===== config.mk =====
export PLATFORM = ihp-sg13g2
export DESIGN_NAME = quad_step_decoder
export DESIGN_NICKNAME = d
export VERILOG_FILES = /design/src/rtl/quad_step_decoder.sv
export SDC_FILE = /design/constraint.sdc
export NUM_CORES = 1
export LEC_CHECK = 0
export BUFFER_PORTS_ARGS = -buffer_cell sg13g2_buf_4
export CAP_MARGIN = 20
export CORE_MARGIN = 24
export CORE_UTILIZATION = 30
export CTS_CLUSTER_SIZE = 5
export DETAILED_ROUTE_END_ITERATION = 8
export SLEW_MARGIN = 20
export SYNTH_ARGS = -nofsm -noshare
export SYNTH_HDL_FRONTEND = slang
export SYNTH_SLANG_ARGS = --single-unit

===== constraint.sdc =====
create_clock -name clk -period 1.7 [get_ports clk]
set_input_delay 0.17 -clock clk [delete_from_list [all_inputs] [get_ports clk]]
set_output_delay 0.17 -clock clk [all_outputs]
set_load 0.01 [all_outputs]

===== src/rtl/quad_step_decoder.sv =====
// Quadrature encoder front end: two-flop synchronisers, per-channel debounce,
// and Gray-code decode into one-cycle detent pulses plus an illegal-edge error.
module quad_step_decoder #(
  parameter int DEBOUNCE_CYCLES = 16,
  parameter int EDGES_PER_STEP  = 4,
  parameter bit DIR_INVERT      = 1'b0
) (
  input  logic       clk,
  input  logic       rst,
  input  logic       enc_a,
  input  logic       enc_b,
  output logic       step_up,
  output logic       step_dn,
  output logic       err,
  output logic [1:0] phase,
  output logic       ready
);

  localparam logic [7:0]        DEB_MAX  = 8'(DEBOUNCE_CYCLES);
  localparam logic [7:0]        DEB_LAST = 8'(DEBOUNCE_CYCLES - 1);
  localparam logic signed [2:0] ACC_MAX  = 3'(EDGES_PER_STEP - 1);
  localparam logic signed [2:0] ACC_MIN  = -ACC_MAX;

  typedef enum logic {S_INIT, S_RUN} state_t;

  state_t            state_reg, state_next;
  logic [1:0]        enc, sync_bits, filt_bits, init_full;
  logic [1:0]        prev_reg, fill_reg, edge_delta;
  logic              sync_valid, init_load;
  logic signed [2:0] acc_reg, acc_next;
  logic              step_up_reg, step_dn_reg, err_reg, ready_reg;
  logic              step_up_next, step_dn_next, err_next, ready_next;
  logic              up_evt, dn_evt;

  function automatic logic [1:0] gray_idx(input logic [1:0] ab);
    case (ab)
      2'b00:   gray_idx = 2'd0;
      2'b01:   gray_idx = 2'd1;
      2'b11:   gray_idx = 2'd2;
      default: gray_idx = 2'd3;
    endcase
  endfunction

  assign enc        = {enc_a, enc_b};
  // The sync chain holds reset zeros for two cycles; ignore them during INIT.
  assign sync_valid = fill_reg[1];
  assign init_load  = (state_reg == S_INIT) && (&init_full);

  genvar gi;
  generate
    for (gi = 0; gi < 2; gi++) begin : g_chan
      logic       meta_reg, sync_reg, filt_reg;
      logic [7:0] cnt_reg, stable_next;

      // INIT: run length of identical valid samples, saturating at DEB_MAX.
      always_comb begin
        stable_next = '0;
        if (sync_valid) begin
          if (cnt_reg != '0 && sync_reg == prev_reg[gi])
            stable_next = (cnt_reg == DEB_MAX) ? DEB_MAX : cnt_reg + 8'd1;
          else
            stable_next = 8'd1;
        end
      end

      always_ff @(posedge clk) begin
        if (rst) begin
          meta_reg <= 1'b0;
          sync_reg <= 1'b0;
          filt_reg <= 1'b0;
          cnt_reg  <= '0;
        end else begin
          meta_reg <= enc[gi];
          sync_reg <= meta_reg;
          if (state_reg == S_INIT) begin
            if (init_load) begin
              filt_reg <= sync_reg;
              cnt_reg  <= '0;
            end else begin
              cnt_reg <= stable_next;
            end
          end else if (sync_reg == filt_reg) begin
            cnt_reg <= '0;
          end else if (cnt_reg == DEB_LAST) begin
            filt_reg <= sync_reg;
            cnt_reg  <= '0;
          end else begin
            cnt_reg <= cnt_reg + 8'd1;
          end
        end
      end

      assign sync_bits[gi] = sync_reg;
      assign filt_bits[gi] = filt_reg;
      assign init_full[gi] = (stable_next == DEB_MAX);
    end
  endgenerate

  always_ff @(posedge clk) begin
    if (rst) state_reg <= S_INIT;
    else     state_reg <= state_next;
  end

  always_comb begin
    state_next = state_reg;
    if (init_load) state_next = S_RUN;
  end

  assign edge_delta = gray_idx(filt_bits) - gray_idx(prev_reg);

  always_comb begin
    acc_next = acc_reg;
    up_evt   = 1'b0;
    dn_evt   = 1'b0;
    err_next = 1'b0;
    if (state_reg == S_RUN) begin
      unique case (edge_delta)
        2'd1: begin
          if (acc_reg == ACC_MAX) begin
            up_evt   = 1'b1;
            acc_next = '0;
          end else begin
            acc_next = acc_reg + 3'sd1;
          end
        end
        2'd3: begin
          if (acc_reg == ACC_MIN) begin
            dn_evt   = 1'b1;
            acc_next = '0;
          end else begin
            acc_next = acc_reg - 3'sd1;
          end
        end
        2'd2: begin
          err_next = 1'b1;
          acc_next = '0;
        end
        default: ;
      endcase
    end
    step_up_next = DIR_INVERT ? dn_evt : up_evt;
    step_dn_next = DIR_INVERT ? up_evt : dn_evt;
    ready_next   = (state_next == S_RUN);
  end

  always_ff @(posedge clk) begin
    if (rst) begin
      fill_reg    <= '0;
      prev_reg    <= '0;
      acc_reg     <= '0;
      step_up_reg <= 1'b0;
      step_dn_reg <= 1'b0;
      err_reg     <= 1'b0;
      ready_reg   <= 1'b0;
    end else begin
      fill_reg    <= {fill_reg[0], 1'b1};
      // During INIT prev tracks the raw synchronised value as the stability reference.
      prev_reg    <= (state_reg == S_RUN) ? filt_bits : sync_bits;
      acc_reg     <= acc_next;
      step_up_reg <= step_up_next;
      step_dn_reg <= step_dn_next;
      err_reg     <= err_next;
      ready_reg   <= ready_next;
    end
  end

  assign step_up = step_up_reg;
  assign step_dn = step_dn_reg;
  assign err     = err_reg;
  assign phase   = filt_bits;
  assign ready   = ready_reg;

endmodule


==> impl_results.md, run 1 <==
- Status: finished clean
- R2R Path Start: g_chan[0].cnt_reg[0]$_SDFF_PP0_
- Port Buffers: 9
- Post-Syn Area: 0.00325 sq mm
- CP Buf/Inv Count: 0
- DR iter-0 viols: 74
- Max-slew violations: 0
- Max FFs per register: 16
- Slew Limit Headroom: 91.9%
- Setup Buffers After CTS: 0
- Pint: 1.28 mW
- Vias in the first global route: 1405
- Avg Cell Area, Syn: 16.4 sq um
- Worst skew pair latency: ~220 ps
- Vias after detailed routing: 1390
- Worst Hold Class: input pin to flop
- # DRC: 0
- Post-CTS Resized: 0
- Max-fanout violation count: 0
- Setup violators final: 0
- Max VDD drop: ~2.7 mV
- Fin. Hold Viols: 0
- Full die area: 0.0231 sq mm
- Req. time, crit path: between 1500 and 2000 ps
- Mux cell area share after synthesis: approximately 1.1%
- Arr. time, crit path: 1460 ps
- Routed wire length: 4740 microns
- CP delay by family, top: simple AND/OR/NAND/NOR gates
- Detailed-route wire length per cell: 18.6 microns
- Worst Setup SP: g_chan[0].cnt_reg[0]$_SDFF_PP0_
- First-pass GRT wire length: around 8000 microns
- Detail Route Antenna Nets: 0
- Setup crit end kind: flop
- Wire length on Metal2: 2440 microns
- Area grow syn2layout: 16.4%
- Htree depth: 3
- Main combinational cell family by area after synthesis: simple AND/OR/NAND/NOR gates
- Vias per cell: roughly 5.5
- Total Nets Final: 254
- Die height: 152 microns
- Hold_buf cts: 0
- Crit-path max FO: 8
- Slew @ Worst Pin: 204 ps
- Most used cell, CP: a22oi_1
- Detailed Place HPWL: about 3600 microns
- Final core occ: 37.1%
- CTS Buf Count: 9
- Hold path depth: 2
- Synthesis warning total: 1
- Setup tns final: 0 ps
- Initial antenna violation count: 0
- Die width: approximately 150 microns
- Slowest-stage cell, CP: dfrbpq_1
- Crit path largest cell delay: 260 ps
- Startpoint types: flop
- RSZ-0062 raised after global routing: no
- CP Cell Sequence: and4_2 -> and4_1 -> a22oi_1 -> nor3_2 -> a22oi_1 -> mux2_1
- Most common flop cell mapped by yosys: dfrbpq_1
- Critical path type: flop to flop
- Seq pwr share: 70.6%
- Clk buf depth: 2
- First drt pass iteration count: 4
- CTS tree: done
- Rows: 26
- Clk root buf: buf_4
- Synth top cells by count: 33 x dfrbpq_1, 21 x nor2_1, 18 x nand2_1, 15 x a21oi_1, 14 x nor2b_1
- Area fraction of the dominant cell type after synthesis: 49.7%
- Levels on crit path: 6
- Pwr dens: approximately 400 mW/mm^2
- FMAX: 740 MHz
- TAP cells: 0
- Xor/xnor share of the synthesized area: 8.93%
- Switching part of the total: between 10% and 20%
- Register bit total from synthesis: 33
- Top cells by area, synth: dfrbpq_1 50%, xor2_1 5.8%, nor2_1 4.7%
- Synthesized instance count: 198
- Compound-Gate Fraction of Synth Area: about 9.7%
- IO Count: 10
- Simple-gate share of the synthesized area: 27.9%
- Max-Cap Viols: 0
- Share of cells above drive strength 1: 9.80%
- CTS Sinks: 33
- Clock Power Share: 26.5%
- ANT cells: 0
- Reg-to-reg setup timing slack: 350 ps
- Setup Skew: 5.21 ps
- CTS clk-pin slew, worst paths: 40 ps
- Synth area leader: dfrbpq_1
- Placer congestion estimate: 0.474
- Tot GR Track Use: 2.97%
- FF-to-FF path depth: 6
- GR Overflow Total: 0
- Core area: slightly above 0.01 sq mm
- Sequential fraction of the synthesis area: 49.7%
- Switch Pwr: 0.225 mW
- Metal3 WL: 2240 microns
- Combinational share of power: roughly 2.9%
- Most frequent cell after synthesis: dfrbpq_1
- Synth unique cells: 27
- Tcrit/Tclk final: 79.5%
- Leakage Power: ~410 nW
- Critical hold path startpoint: enc_b
- Largest net degree at the start of global routing: 9
- Crit path time final: 1350 ps
- Initial Util: 31.9%
- Metal4 routed WL: 61 microns
[final cells by class]
cell class,count,area (sq um)
Tie cell,33,240
Multi-Input combinational cell,152,1550
Clock buffer,9,131
Fill cell,671,6400
Sequential cell,33,1620
Inverter,6,32.7
Timing Repair Buffer,15,178
Clock inverter,7,38.1
[metrics by stage]
stage | setup slack (ps) | cell area, sq um | power [mW] | hold WS [ps] | cells
final | 348 | 3780 | 1.51 | 92.7 | 255
after global routing | 265 | 3780 | 1.57 | 61.0 | 255
after floorplan | 476 | 3480 | 1.11 | 246 | 230
after CTS | 343 | 3780 | 1.52 | 83.4 | 255
after global placement | 407 | 3620 | 1.12 | 248 | 239
after detailed placement | 370 | 3620 | 1.12 | 251 | 239
[logic make-up (layout without fill, tap and decap cells)]
family | Yosys count | in the layout
other | 1 | 33
multiplexers | 2 | 2
AND/OR/NAND/NOR | 98 | 98
XOR/XNOR | 20 | 20
flip-flops | 33 | 33
AO/OA/AOI/OAI | 32 | 32
buffers and inverters | 12 | 37
[layer usage]
| layer | vias to the layer above | part of all wire (%) | track usage (%) |
|---|---|---|---|
| Metal1 | 777 | - | - |
| Metal2 | 600 | 51 | 6.69 |
| Metal3 | 13 | 47 | 5.32 |
| Metal4 | 0 | 1.3 | 0 |
| Metal5 | - | 0 | 0 |
[path summary, 6_finish.rpt]
| check | to |
|---|---|
| worst max-delay path | g_chan[0].filt_reg$_SDFFE_PP0P_ |
| worst min-delay path | g_chan[0].meta_reg$_SDFF_PP0_ |
| worst max register to register | g_chan[0].filt_reg$_SDFFE_PP0P_ |
| worst min register to register | g_chan[0].sync_reg$_SDFF_PP0_ |
[layout by cell type (no fill, tap or decap), drive strengths merged]
master | Yosys | routed
or2 | 4 | 4
o21ai | 8 | 8
a21oi | 15 | 15
a22oi | 4 | 4
inv | 6 | 13
nor4 | 1 | 1
and4 | 6 | 6
nand3b | 3 | 3
nor3 | 10 | 10
buf | 6 | 24
xor2 | 13 | 13
nand4 | 6 | 6
or3 | 1 | 1
nand2b | 4 | 4
tiehi | 1 | 33
a21o | 5 | 5
nor2b | 14 | 14
dfrbpq | 33 | 33
nand2 | 18 | 18
nand3 | 8 | 8
mux2 | 2 | 2
nor2 | 21 | 21
xnor2 | 7 | 7
and2 | 2 | 2
[power by group through the flow]
| stage | combinational [mW] | sequential [mW] | clock, mW |
|---|---|---|---|
| 2_1_floorplan | 0.0330 | 1.07 | 0 |
| 3_3_place_gp | 0.0436 | 1.08 | 0 |
| 3_5_place_dp | 0.0436 | 1.08 | 0 |
| 4_1_cts | 0.0437 | 1.06 | 0.415 |
| 5_1_grt | 0.0504 | 1.06 | 0.454 |
| 6_report | 0.0445 | 1.06 | 0.399 |
Note: power is estimated with default switching activity, not from simulation.
==> run 2: changes to the inputs <==
--- a/config.mk
+++ b/config.mk
@@ -5,6 +5,7 @@
 export SDC_FILE = /design/constraint.sdc
 export NUM_CORES = 1
 export LEC_CHECK = 0
+export ABC_AREA = 1
 export BUFFER_PORTS_ARGS = -buffer_cell sg13g2_buf_4
 export CAP_MARGIN = 20
 export CORE_MARGIN = 24
==> constraint.sdc (replaced) <==
create_clock -name clk -period 1.2 [get_ports clk]
set_input_delay 0.12 -clock clk [delete_from_list [all_inputs] [get_ports clk]]
set_output_delay 0.12 -clock clk [all_outputs]
set_load 0.01 [all_outputs]
==> impl_results.md, run 2 <==
- Total Nets Final: 348 (+37%)
- Avg Cell Area, Syn: 13.9 sq um (-16%)
- Setup Skew: 6.75 ps (+1.54 ps)
- FF-to-FF path depth: 11 (+5)
- ANT cells: 0 (unchanged)
- Clk buf depth: 2 (unchanged)
- Full die area: 0.0240 sq mm (+3.9%)
- Slew @ Worst Pin: 188 ps (-15.8 ps)
- FMAX: 793 MHz (+7.2%)
- Tot GR Track Use: 3.55% (+0.58 points)
- Vias per cell: 4.88 (-10%)
- Clock Power Share: 26.6% (about the same)
- Crit path time final: 1260 ps (-91.3 ps)
- CTS Buf Count: 9 (unchanged)
- R2R Path Start: g_chan[1].cnt_reg[4]$_SDFF_PP0_
- Initial Util: 31.5% (-0.44 points)
- Rows: 27 (+3.8%)
- CTS Sinks: 33 (unchanged)
- First-pass GRT wire length: 9530 microns (+22%)
- Synthesis warning total: 1 (unchanged)
- Post-Syn Area: 0.00344 sq mm (+5.7%)
- Clk root buf: buf_4
- Pre-CTS WS: -55.3 ps (-425 ps)
- Synth top cells by count: 52 x nand2_1, 34 x nor2_1, 33 x dfrbpq_1, 29 x inv_1
- Max-fanout violation count: 0 (unchanged)
- Crit-path max FO: 5 (-3)
- Top cells by area, synth: dfrbpq_1 47%, nand2_1 11%, nor2_1 7.2%
- Setup tns final: -129 ps (-129 ps)
- Max FFs per register: 16 (unchanged)
- DR iter-0 viols: 65 (-12%)
- Pwr dens: 486 mW/mm^2 (+22%)
- Failing checks: negative setup slack
- Tcrit/Tclk final: 105% (+26 points)
- Htree depth: 3 (unchanged)
- Sequential fraction of the synthesis area: 47.0% (-2.7 points)
- CP Cell Sequence: nor2_1 -> nand2_1 -> nor2_1 -> nor2_1 -> a21oi_2 -> nor2_1 -> nor2b_2 -> nand2_2 -> nand2_1 -> nand2b_2 -> nor2b_1
- Arr. time, crit path: 1360 ps (-100 ps)
- Area fraction of the dominant cell type after synthesis: 47.0% (-2.7 points)
- Multi-input gate area: 0.00172 sq mm (+11%)
- FF/Latch Area: 0.00163 sq mm (+0.67%)
- Combinational share of power: 3.5% (+0.6 points)
- Area grow syn2layout: 28.7%
- Status: finished, violations left
- TAP cells: 0 (unchanged)
- Slowest-stage cell, CP: dfrbpq_1
- Placer congestion estimate: 0.467 (-1.6%)
- Detailed Place HPWL: 4450 microns (+24%)
- Worst Hold Class: input pin to flop
- Req. time, crit path: 1300 ps (-510 ps)
- Die height: 155 microns (+1.9%)
- CTS tree: done
- Startpoint types: flop
- Register bit total from synthesis: 33 (unchanged)
- Fin. Hold Viols: 0 (unchanged)
- Most frequent cell after synthesis: nand2_1
- RR Endpoint: g_chan[1].filt_reg$_SDFFE_PP0P_
- Switch Pwr: 0.331 mW (+47%)
- Port Buffers: 9 (unchanged)
- Switching part of the total: 15.4% (+0.42 points)
- Worst skew pair latency: 230 ps (about the same)
- Synth area leader: dfrbpq_1
- # DRC: 0 (unchanged)
- Max-slew violations: 0 (unchanged)
- Initial antenna violation count: 0 (unchanged)
- Most frequent cells in the layout: 42 x nand2_1, 40 x buf_1, 36 x inv_1, 33 x tiehi, 27 x dfrbpq_1
- Worst setup margin: -60.3 ps (-409 ps)
- Slew Limit Headroom: 92.5% (+0.63 points)
- Synth unique cells: 26 (-3.7%)
- Largest net degree at the start of global routing: 9 (unchanged)
- Dpl cells: 321 (+34%)
- RSZ-0062 raised after global routing: yes
- Core area: 0.0109 sq mm (+7.2%)
- Reg-to-reg setup timing slack: -60 ps (-410 ps)
- Routed wire length: 5980 microns (+26%)
- Final cell count without fillers: 349 (+37%)
- Worst Setup SP: g_chan[1].cnt_reg[4]$_SDFF_PP0_
- GR Overflow Total: 0 (unchanged)
- Share of cells above drive strength 1: 20.1% (+10 points)
- Hold path depth: 2 (unchanged)
- Most used cell, CP: nor2_1
- Filler cells: 731 (+8.9%)
- Seq pwr share: 69.9% (-0.7 points)
- Synthesized instance count: 248 (+25%)
- Setup violators final: 3 (+3)
- Worst Setup EP: g_chan[1].filt_reg$_SDFFE_PP0P_
- First drt pass iteration count: 4 (unchanged)
- Detailed-route wire length per cell: 17.1 microns (-7.8%)
- Most common flop cell mapped by yosys: dfrbpq_1
- Max VDD drop: 13.3 mV (+380%)
- IO Count: 10 (unchanged)
- Leakage Power: 416 nW (+2.0%)
- Die width: 155 microns (+1.9%)
- CTS clk-pin slew, worst paths: 40 ps (about the same)
- Detail Route Antenna Nets: 0 (unchanged)
- Vias after detailed routing: 1703 (+23%)
- Hold_buf cts: 0 (unchanged)
- Max-Cap Viols: 0 (unchanged)
- Critical path type: flop to flop
- Pint: 1.82 mW (+42%)
- Vias in the first global route: 1693 (+20%)
- Crit path largest cell delay: 220 ps (-40 ps)
- Most common cell after layout, fill and taps aside: nand2_1
- Setup crit end kind: flop
==> run 2: kinds of logic after synthesis <==
logic type	count (synthesis)	synth area share, %
and+or+nand+nor	147	36.3
other	1	0.211
xor gates and xnor gates	11	4.64
DFF	33	47.0
AOI/OAI and AO/OA	22	5.91
buffers and inverters	34	5.91
==> run 2: area by class of cell <==
| class | instances | area share, % |
|---|---|---|
| multi-input cells | 180 | 38.8 |
| inverters | 29 | 3.57 |
| repair buffers | 58 | 11.6 |
| clock buffers | 9 | 2.95 |
| clock inverters | 7 | 0.861 |
| flip-flops and latches | 33 | 36.8 |
| tie cells | 33 | 5.41 |
==> run 2: worst max-delay path, delay by kind of cell, from the launching register on <==
kind	cells	cell delay, ps
flip-flops	1	220
AND/OR/NAND/NOR	10	810
AO/OA/AOI/OAI	1	110
==> run 2: how the worst min path moves through the flow <==
stage,from,end,slack [ps]
after detailed placement,g_chan[1].meta_reg$_SDFF_PP0_,g_chan[1].sync_reg$_SDFF_PP0_,250
after CTS,enc_b,g_chan[0].meta_reg$_SDFF_PP0_,30
after global routing,enc_a,g_chan[1].meta_reg$_SDFF_PP0_,20
final,enc_b,g_chan[0].meta_reg$_SDFF_PP0_,40
after global placement,g_chan[0].meta_reg$_SDFF_PP0_,g_chan[0].sync_reg$_SDFF_PP0_,250
after floorplan,enc_b,g_chan[0].meta_reg$_SDFF_PP0_,210
==> run 2: stage by stage <==
step	hold WS (ps)	instance area [sq um]	util (%)	power [mW]
finish	42.7	4430	40.5	2.15
floorplan	210	3670	-	1.57
global placement	249	4040	37.0	1.59
detailed placement	252	4040	37.0	1.59
global route	20.2	4430	40.5	2.24
CTS	30.6	4310	39.4	2.17
==> run 2: repair_timing <==
item,CTS,global route
endpoints found under the setup margin,5,17
gates resized for setup,16,19
setup buffers,6,6
pin swaps,10,7
==> run 2: power groups by stage <==
stage	combinational, mW	clock [mW]	sequential (mW)
after detailed placement	0.0657	0	1.52
after global placement	0.0649	0	1.52
final	0.0756	0.572	1.50
after global routing	0.0863	0.651	1.50
after CTS	0.0690	0.595	1.50
after floorplan	0.0465	0	1.52
==> run 2: per-layer routing <==
| metal | wire length, microns | up-vias | GRT usage [%] |
|---|---|---|---|
| Metal5 | 0 | - | 0 |
| Metal4 | 162 | 0 | 0 |
| Metal2 | 3360 | 702 | 9.24 |
| Metal3 | 2460 | 31 | 5.39 |
| Metal1 | - | 970 | - |
==> run 3: changes to the inputs <==
--- a/config.mk
+++ b/config.mk
@@ -7,11 +7,11 @@
 export LEC_CHECK = 0
 export ABC_AREA = 1
 export BUFFER_PORTS_ARGS = -buffer_cell sg13g2_buf_4
-export CAP_MARGIN = 20
 export CORE_MARGIN = 24
 export CORE_UTILIZATION = 30
 export CTS_CLUSTER_SIZE = 5
 export DETAILED_ROUTE_END_ITERATION = 8
+export SKIP_LAST_GASP = 1
 export SLEW_MARGIN = 20
 export SYNTH_ARGS = -nofsm -noshare
 export SYNTH_HDL_FRONTEND = slang
==> impl_results.md, run 3 (synthesis gave the netlist of run 2 again) <==
- Most frequent cells in the layout: 42 x nand2_1, 41 x buf_1, 36 x inv_1, 33 x tiehi, 27 x dfrbpq_1
- Leakage Power: 416 nW (about the same)
- Htree depth: 3 (unchanged)
- Slew @ Worst Pin: 188 ps (+0.438 ps)
- Largest net degree at the start of global routing: 9 (unchanged)
- DR iter-0 viols: 71 (+9.2%)
- Hold path depth: 2 (unchanged)
- Crit path time final: 1260 ps (+3.31 ps)
- Max-Cap Viols: 0 (unchanged)
- Hold_buf cts: 0 (unchanged)
- Routed wire length: 5970 microns (-0.10%)
- Area grow syn2layout: 28.7% (about the same)
- FF-to-FF path depth: 11 (unchanged)
- CP Buf/Inv Count: 0 (unchanged)
- Placer congestion estimate: 0.467 (unchanged)
- Vias in the first global route: 1693 (unchanged)
- Slowest-stage cell, CP: dfrbpq_1
- FF/Latch Area: 0.00163 sq mm (unchanged)
- Critical hold path startpoint: enc_b
- Tcrit/Tclk final: 105% (+0.28 points)
- Req. time, crit path: 1300 ps (about the same)
- Pwr dens: 486 mW/mm^2 (about the same)
- CTS clk-pin slew, worst paths: 40 ps (about the same)
- Startpoint types: flop
- R2R Path Start: g_chan[1].cnt_reg[4]$_SDFF_PP0_
- Switching part of the total: 15.3% (-0.047 points)
- Initial Util: 31.5% (unchanged)
- Core area: 0.0109 sq mm (unchanged)
- Combinational share of power: 3.5% (about the same)
- GR Overflow Total: 0 (unchanged)
- Reg-to-reg setup timing slack: -60 ps (about the same)
- Most common cell after layout, fill and taps aside: nand2_1
- Initial antenna violation count: 0 (unchanged)
- Die width: 155 microns (unchanged)
- CTS Sinks: 33 (unchanged)
- Metal4 routed WL: 182 microns (+12%)
- Detailed Place HPWL: 4450 microns (unchanged)
- Full die area: 0.0240 sq mm (unchanged)
- Seq pwr share: 70.0% (about the same)
- Wire length on Metal2: 3320 microns (-1.0%)
- Multi-input gate area: 0.00172 sq mm (unchanged)
- Clk buf depth: 2 (unchanged)
- RR Endpoint: g_chan[1].filt_reg$_SDFFE_PP0P_
- Detail Route Antenna Nets: 0 (unchanged)
- Switch Pwr: 0.329 mW (-0.37%)
- # DRC: 0 (unchanged)
- CP Cell Sequence: nor2_1 -> nand2_1 -> nor2_1 -> nor2_1 -> a21oi_2 -> nor2_1 -> nor2b_2 -> nand2_2 -> nand2_1 -> nand2b_2 -> nor2b_1
- Max-slew violations: 0 (unchanged)
- Max FFs per register: 16 (unchanged)
- Die height: 155 microns (unchanged)
- Rows: 27 (unchanged)
- Fin. Hold Viols: 0 (unchanged)
- CTS tree: done
- Port Buffers: 9 (unchanged)
- Most used cell, CP: nor2_1
- ANT cells: 0 (unchanged)
- First drt pass iteration count: 4 (unchanged)
- Status: finished, violations left
- Total Nets Final: 348 (unchanged)
- Setup Skew: 6.45 ps (-0.302 ps)
- Setup violators final: 3 (unchanged)
- Max VDD drop: 13.2 mV (-0.64%)
- Final Power: 2.15 mW (about the same)
- Vias per cell: 4.91 (+0.70%)
- Vias after detailed routing: 1715 (+0.70%)
- IO Count: 10 (unchanged)
- First-pass GRT wire length: 9530 microns (unchanged)
- Setup crit end kind: flop
- Detailed-route wire length per cell: 17.1 microns (-0.10%)
- Worst skew pair latency: 230 ps (about the same)
- Share of cells above drive strength 1: 19.8% (-0.29 points)
- Filler cells: 730 (-0.14%)
- Max-fanout violation count: 0 (unchanged)
- Pint: 1.82 mW (about the same)
- CTS Buf Count: 9 (unchanged)
- Metal3 WL: 2470 microns (+0.37%)
- Crit path largest cell delay: 220 ps (about the same)
- Tot GR Track Use: 3.55% (unchanged)
- Crit-path max FO: 5 (unchanged)
- Clock Power Share: 26.5% (about the same)
- Min-Delay Endpoint: g_chan[0].meta_reg$_SDFF_PP0_
- Worst Hold Class: input pin to flop
- FMAX: 791 MHz (-0.26%)
- Critical path type: flop to flop
- Arr. time, crit path: 1370 ps (about the same)
- Slew Limit Headroom: 92.5% (about the same)
- Failing checks: negative setup slack
- RSZ-0062 raised after global routing: yes
- Clk root buf: buf_4
- TAP cells: 0 (unchanged)
- Worst setup margin: -63.7 ps (-3.31 ps)
- Final core occ: 40.5% (about the same)
- CP delay by family, top: simple AND/OR/NAND/NOR gates
[run 3: worst max path at each step]
| stage | startpoint | end | slack [ps] | cells after the start |
|---|---|---|---|---|
| after CTS | g_chan[0].cnt_reg[0]$_SDFF_PP0_ | g_chan[1].filt_reg$_SDFFE_PP0P_ | -30 | 11 |
| final | g_chan[1].cnt_reg[4]$_SDFF_PP0_ | g_chan[1].filt_reg$_SDFFE_PP0P_ | -60 | 11 |
| after global placement | g_chan[1].cnt_reg[0]$_SDFF_PP0_ | g_chan[1].filt_reg$_SDFFE_PP0P_ | -40 | 11 |
| after floorplan | g_chan[0].cnt_reg[1]$_SDFF_PP0_ | g_chan[1].filt_reg$_SDFFE_PP0P_ | 8 | 11 |
| after detailed placement | g_chan[1].cnt_reg[0]$_SDFF_PP0_ | g_chan[0].filt_reg$_SDFFE_PP0P_ | -60 | 11 |
| after global routing | g_chan[1].cnt_reg[4]$_SDFF_PP0_ | g_chan[1].filt_reg$_SDFFE_PP0P_ | -180 | 11 |
[run 3: metal layers]
metal | share of wire, % | global-route usage (%) | vias up
Metal1 | - | - | 971
Metal5 | 0 | 0 | -
Metal4 | 3.0 | 0 | 0
Metal2 | 56 | 9.24 | 711
Metal3 | 41 | 5.39 | 33
[run 3: cell type report]
cell class	count	area share [%]
clock buffers	9	2.95
repair buffers	58	11.6
multi-input cells	180	38.8
flip-flops and latches	33	36.8
inverters	29	3.57
tie cells	33	5.41
clock inverters	7	0.861
[run 3: repair_timing]
| item | in CTS | in global routing |
|---|---|---|
| gates cloned | 0 | 0 |
| hold endpoints to repair | 0 | 0 |
| setup endpoints to repair | 5 | 17 |
| pin swaps | 10 | 7 |
| setup buffers | 6 | 6 |
| gates resized for setup | 16 | 18 |
[run 3: metrics by stage]
| stage | std cells | worst slack (ps) | TNS (ps) | instance area, sq um | hold slack (ps) |
|---|---|---|---|---|---|
| floorplan | 280 | 7.62 | 0 | 3670 | 210 |
| global placement | 321 | -40.6 | -115 | 4040 | 249 |
| detailed placement | 321 | -55.3 | -176 | 4040 | 252 |
| CTS | 343 | -34.4 | -92.7 | 4310 | 30.6 |
| global route | 349 | -181 | -951 | 4420 | 20.2 |
| finish | 349 | -63.7 | -139 | 4420 | 43.0 |
[run 3: power by group through the flow]
| stage | clock, mW | sequential [mW] | combinational [mW] |
|---|---|---|---|
| 2_1_floorplan | 0 | 1.52 | 0.0465 |
| 3_3_place_gp | 0 | 1.52 | 0.0649 |
| 3_5_place_dp | 0 | 1.52 | 0.0657 |
| 4_1_cts | 0.595 | 1.50 | 0.0690 |
| 5_1_grt | 0.651 | 1.50 | 0.0863 |
| 6_report | 0.571 | 1.50 | 0.0756 |
[run 3: worst reg2reg max path, stage delays in order (launching register included)]
cell and delay [ps]:
dfrbpq_1 220, nor2_1 130, nand2_1 110, nor2_1 130, nor2_1 70, a21oi_2 110
nor2_1 60, nor2b_2 90, nand2_2 50, nand2_1 60, nand2b_2 30, nor2b_1 90
